**src/rtl/pipe_hazard_ctrl.sv**
```systemverilog
`timescale 1ns/1ps
`default_nettype none
// ============================================================================
// Module   : pipe_hazard_ctrl
// Brief    : RAW stall / branch flush controller for the IF/ID/EX/WB pipeline.
// Revision : 1.0 - initial parametrised release
// ============================================================================
module pipe_hazard_ctrl #(
    parameter int REG_ADDR_W     = 6,
    parameter int PIPE_DEPTH     = 2,
    parameter bit ZERO_REG_FIXED = 1'b1,
    parameter int STAT_W         = 16
) (
    input  logic                  clock,
    input  logic                  reset_n,
    input  logic                  id_valid,
    input  logic                  id_regwrt,
    input  logic [REG_ADDR_W-1:0] id_rd,
    input  logic [REG_ADDR_W-1:0] id_rs,
    input  logic [REG_ADDR_W-1:0] id_rt,
    input  logic                  id_uses_rs,
    input  logic                  id_uses_rt,
    input  logic                  wb_branch_taken,
    output logic                  pc_hold,
    output logic                  ifid_hold,
    output logic                  idex_bubble,
    output logic                  flush_younger,
    output logic [1:0]            state,
    output logic [STAT_W-1:0]     stall_cnt
);

    typedef enum logic [1:0] {
        ST_RUN   = 2'b00,
        ST_STALL = 2'b01,
        ST_FLUSH = 2'b10
    } state_t;

    state_t                  state_q, state_d;
    logic [PIPE_DEPTH-1:0]   v_q, v_d;
    logic [REG_ADDR_W-1:0]   rd_q [PIPE_DEPTH];
    logic [REG_ADDR_W-1:0]   rd_d [PIPE_DEPTH];
    logic [STAT_W-1:0]       stall_cnt_q, stall_cnt_d;

    logic [PIPE_DEPTH-1:0]   w_match_rs;
    logic [PIPE_DEPTH-1:0]   w_match_rt;
    logic                    w_rs_zero_ign;
    logic                    w_rt_zero_ign;
    logic                    w_hazard;
    logic                    w_stall;

    assign w_rs_zero_ign = ZERO_REG_FIXED && (id_rs == '0);
    assign w_rt_zero_ign = ZERO_REG_FIXED && (id_rt == '0);

    // The WB entry still counts: the register file is not write-through.
    for (genvar i = 0; i < PIPE_DEPTH; i++) begin : g_match
        assign w_match_rs[i] = v_q[i] && (rd_q[i] == id_rs) && !w_rs_zero_ign;
        assign w_match_rt[i] = v_q[i] && (rd_q[i] == id_rt) && !w_rt_zero_ign;
    end

    // id_valid leads each term so undriven operands cannot reach the holds.
    assign w_hazard = id_valid && (state_q != ST_FLUSH) &&
                      ((id_uses_rs && (|w_match_rs)) || (id_uses_rt && (|w_match_rt)));
    assign w_stall  = w_hazard && !wb_branch_taken;

    assign pc_hold       = w_stall;
    assign ifid_hold     = w_stall;
    assign idex_bubble   = w_stall;
    assign flush_younger = wb_branch_taken;
    assign state         = state_q;
    assign stall_cnt     = stall_cnt_q;

    always_comb begin
        v_d  = v_q;
        rd_d = rd_q;
        if (wb_branch_taken) begin
            v_d = '0;
            for (int i = 0; i < PIPE_DEPTH; i++) begin
                rd_d[i] = '0;
            end
        end else begin
            v_d[0]  = w_stall ? 1'b0 : (id_valid && id_regwrt);
            rd_d[0] = w_stall ? '0 : id_rd;
            for (int i = 1; i < PIPE_DEPTH; i++) begin
                v_d[i]  = v_q[i-1];
                rd_d[i] = rd_q[i-1];
            end
        end
    end

    always_comb begin
        state_d = ST_RUN;
        if (wb_branch_taken) begin
            state_d = ST_FLUSH;
        end else if (w_hazard) begin
            state_d = ST_STALL;
        end
    end

    always_comb begin
        stall_cnt_d = stall_cnt_q;
        if (w_stall && (stall_cnt_q != '1)) begin
            stall_cnt_d = stall_cnt_q + STAT_W'(1);
        end
    end

    always_ff @(posedge clock or negedge reset_n) begin
        if (!reset_n) begin
            state_q     <= ST_RUN;
            v_q         <= '0;
            stall_cnt_q <= '0;
            for (int i = 0; i < PIPE_DEPTH; i++) begin
                rd_q[i] <= '0;
            end
        end else begin
            state_q     <= state_d;
            v_q         <= v_d;
            rd_q        <= rd_d;
            stall_cnt_q <= stall_cnt_d;
        end
    end

endmodule
`default_nettype wire

```
**config.mk**
```make
export PLATFORM = ihp-sg13g2
export DESIGN_NAME = pipe_hazard_ctrl
export DESIGN_NICKNAME = d
export VERILOG_FILES = /design/src/rtl/pipe_hazard_ctrl.sv
export SDC_FILE = /design/constraint.sdc
export NUM_CORES = 1
export LEC_CHECK = 0
export BUFFER_PORTS_ARGS = -buffer_cell sg13g2_buf_2
export CAP_MARGIN = 10
export CORE_MARGIN = 24
export CORE_UTILIZATION = 47
export CTS_CLUSTER_SIZE = 8
export DETAILED_ROUTE_END_ITERATION = 10
export PLACE_DENSITY = 0.76
export SLEW_MARGIN = 40
export SYNTH_ARGS = -nofsm -noshare
export SYNTH_HDL_FRONTEND = slang
export SYNTH_SLANG_ARGS = --single-unit
export TNS_END_PERCENT = 50
```
**constraint.sdc**
```tcl
create_clock -name clock -period 1.6 [get_ports clock]
set_input_delay 0.48 -clock clock [delete_from_list [all_inputs] [get_ports clock]]
set_output_delay 0.48 -clock clock [all_outputs]
set_load 0.02 [all_outputs]
```
* Word level (Yosys, flattened, before mapping)
Index checks and enable logic that the tools add are counted.
Storage, ports and cells: bits in registers 32, output and inout bits 22, word-level logic and storage cells 41
Operators by class: add/sub/neg operators 1, equality and inequality tests 6, multiplexer cells 6, reductions and logical operators 23
Operators with widths (count):
- $eq 6x6->1 | 4
- $add 16x1->16 const B | 1
- $ne 16x16->1 const B | 1
- $logic_and 1x1->1 | 15
- $logic_not 6->1 | 2
- $mux 12 | 1
- $mux 6 | 1
- $mux 2 | 2
- $reduce_or 2->1 | 2
- $logic_not 1->1 | 3
- $mux 1 | 2
- $ne 2x2->1 const B | 1
- $logic_or 1x1->1 | 1

* Logic depth before layout (Yosys ltp)
depth after elaboration 10, gate-level depth with buffers 9

* Worst setup path before layout
OpenSTA, ideal clock, no wires.
path type input port to output port, start in wb_branch_taken, end out ifid_hold, arrival 1249 ps, slack -129 ps, cell stages on the path 8, cell sequence buf_2 nand2b_1 a21oi_1 and3_1 o21ai_1 nand2_2 buf_8 buf_1
Between the ends: cells in the longest elaborated chain, start to end 2
RTL lines:
- from (decl) | RTL line 23 | input logic wb_branch_taken,
- $logic_not 1->1 | RTL line 63 | assign w_stall = w_hazard && !wb_branch_taken;
- $logic_and 1x1->1 | RTL line 63
- to (decl) | RTL line 25 | output logic ifid_hold,
Every way passes these cells.

* Final worst setup path
start in id_rt[5], end out ifid_hold
Between the ends: cells in the longest elaborated chain, start to end 8, elaborated cells on any way between the ends 13, those cells by class eq/ne (2); reduce/logical (11)
RTL lines:
- from (decl) | RTL line 20 | input logic [REG_ADDR_W-1:0] id_rt,
- $eq 6x6->1 or $logic_not 6->1 (tied branches) | RTL line 57, 52
- $logic_and 1x1->1 or $logic_not 1->1 (tied branches) | RTL line 57 | assign w_match_rt[i] = v_q[i] && (rd_q[i] == id_rt) && !w_rt_zero_ign;
- $logic_and 1x1->1 | RTL line 57
- $reduce_or 2->1 (*) | RTL line 62 | ((id_uses_rs && (|w_match_rs)) || (id_uses_rt && (|w_match_rt)));
- $logic_and 1x1->1 (*) | RTL line 62
- $logic_or 1x1->1 (*) | RTL line 62
- $logic_and 1x1->1 (*) | RTL line 61 | assign w_hazard = id_valid && (state_q != ST_FLUSH) &&
- $logic_and 1x1->1 (*) | RTL line 63
Mark *: on every way between the ends. The rest lies on a longest branch, timed or not.

==> qor.yml <==
pwr_density_cell_nw_per_um2: 431
syn-instance-count: 147
die_w_um: 126
finalMaxSlewViolations: 0
drv_cap: 0
crit_start: "id_rt[5]"
gp_congestion: 0.544
syn2layout_area_growth_pct: 28.7
worst_slack_ns: -0.205
startpoint_type: "primary input"
synth-simple-area-share_pct: 21.8
arrival_ns: 1.33
drc: 0
firstDrtPassIters: 5
nets: 246
cts.sinks: 32
worst_ir_drop_vdd_uv: 2800
synth_compound_area_share_pct: 0.949
grt_pass1_wl_um: 8970
worstHoldStart: "v_q[0]$_DFF_PN0_"
syn_avg_cell_area_um2: 19.5
seqPwrFrac_pct: 69.6
final.min_clock_period_ns: 1.81
netlist_area_um2: 2870
synth_comb_area_leader: "simple AND/OR/NAND/NOR gates"
io-pin-count: 47
leakagePower_nw: 158
rows: 20
clock_latency_ns: 0.21
rsz0062_at_grt: "yes"
crit_fanout: 6
gr-total-overflow: 0
synth_area_leaders: "dfrbpq_1, xnor2_1, xor2_1"
synth_xor_area_share_pct: 19.2
clockBufferDepth: 2
stdcell_area_um2: 3690
syn_nets: 172
intPower_mw: 1.36
ys_warn_count: 1
dp_slack_ns: -0.181
dr.first_iter.drc_count: 79
layout.cells.most_common_list: "buf_2, dfrbpq_1, xnor2_1"
cts_buffers: 9
cts_tree: "done"
ys_ff_latch: 32
tap_cells: 0
first_global_vias: 1356
clockRootBuffer: "buf_4"
antenna_found_initial: 0
totalWireLength_um: 5880
end_kind: "output port"
switching_power_mw: 0.227
die_area_um2: 15900
violations: "setup timing"
synth_cell_type_count: 26
reg2reg_from: "rd_q[0]$_DFF_PN0_"
avgViaCountPerCell: 5.78
post_drt_wl_per_cell_um: 26.8
post-route-period-util_pct: 113
p_comb_share_pct: 7.0
clock_tree.htree_level_count: 3
final_cell_count_no_fill: 219
synthMuxAreaShare_pct: 0.633
layout-drive-gt1-share_pct: 30.6
worst_pin_slew_ns: 0.222
vias: 1266
synth_top_area_cell: "dfrbpq_1"
hold_path_class: "reg2reg"
antennaDiodeCount: 0
grt_max_degree: 9
hold_depth: 1
critPathRequiredTime_ns: 1.12
fin_skew_ns: 0.00295
postPlaceCellArea_um2: 3420
fmax_ghz: 0.554
clk_pin_slew_ns: 0.04
drv_fanout: 0
start_util_pct: 48.8
core_area_um2: 5880
path_class: "in2out"
r2r_cells: 9
relSlewSlack_pct: 91.2
gr-usage-all-layers_pct: 5.23
place_inst: 209
final_antenna_net_count: 0
clockPowerShare_pct: 23.4
final_common_cell: "buf_2"
setup_viol: 3
synth_top_area_share_pct: 54.6
total_power_mw: 1.59
die_h_um: 126
netSwitchingFraction_pct: 14.3
portBuffers: 46
yosysSeqAreaShare_pct: 54.6
status: "complete, but fails checks"
hold_viol_final: 0
hpwl_um: 4800
[synth_stat cells (all sizes together)]
| cell type | number |
|---|---|
| dfrbpq | 32 |
| xnor2 | 26 |
| xor2 | 12 |
| nand3 | 11 |
| and2 | 10 |
| nand4 | 9 |
| nand2 | 7 |
| nor2b | 7 |
| buf | 6 |
| nor2 | 6 |
| nor4 | 6 |
| and3 | 3 |
| nand2b | 3 |
| inv | 2 |
| o21ai | 2 |
| a21oi | 1 |
| and4 | 1 |
| mux2 | 1 |
| nor3 | 1 |
| or3 | 1 |
[power by group through the flow]
stage / clock network (mW) / registers (mW) / logic [mW]
2_1_floorplan: 0 / 1.12 / 0.0412
3_3_place_gp: 0 / 1.12 / 0.0943
5_1_grt: 0.422 / 1.11 / 0.121
3_5_place_dp: 0 / 1.12 / 0.0985
4_1_cts: 0.383 / 1.11 / 0.0994
6_report: 0.373 / 1.11 / 0.111
[sequential cells by signal, indices dropped and copies added (netlist names)]
| name | flops |
|---|---|
| stall_cnt | 16 |
| rd_q | 12 |
| state | 2 |
| v_q | 2 |
[layout make-up]
class	instances	area, µm²
Sequential cell	32	1570
Fill cell	313	2190
Timing Repair Buffer	69	722
Clock buffer	9	131
Inverter	2	10.9
Multi-Input combinational cell	107	1260
[worst max-delay path: stages]
cell and delay (ns):
buf_2 0.06, xnor2_1 0.08, nand4_1 0.19, nor4_2 0.15, o21ai_1 0.12, nand2_2 0.10
buf_2 0.13
[timing repair]
item / 4_1_cts / 5_1_grt
gates resized for setup: 1 / 8
setup endpoints to repair: 3 / 6
hold buffers: 0 / 0
setup buffers: 0 / 1
pin swaps: 2 / 0
[metal layers]
layer	global-route usage, %	wire length [µm]
Metal4	0	126
Metal2	14.5	3330
Metal5	0	0
Metal3	7.28	2420
[kinds of logic (layout without fill, tap and decap cells)]
kind of cell / after synthesis / count (layout)
xor+xnor: 38 / 38
flops: 32 / 32
simple gates: 65 / 65
mux: 1 / 1
compound gates: 3 / 3
buf+inv: 8 / 80
[through the flow]
stage / util, % / TNS, ns / hold WS, ns
2_1_floorplan: - / -0.0955 / 0.266
3_3_place_gp: 58.1 / -1.03 / 0.279
3_5_place_dp: 58.1 / -2.36 / 0.286
4_1_cts: 60.6 / -0.466 / 0.302
5_1_grt: 62.8 / -0.708 / 0.317
6_report: 62.8 / -0.581 / 0.299
[path summary, 6_finish.rpt]
path | end | slack [ns]
max in group asynchronous | rd_q[5]$_DFF_PN0_ | 0.80
max | ifid_hold | -0.21
min in group asynchronous | stall_cnt[13]$_DFFE_PN0P_ | 0.51
min reg2reg | v_q[1]$_DFF_PN0_ | 0.30
min | v_q[1]$_DFF_PN0_ | 0.30
max reg2reg | stall_cnt[3]$_DFFE_PN0P_ | 0.15
Power figures use the tool's default switching activity.
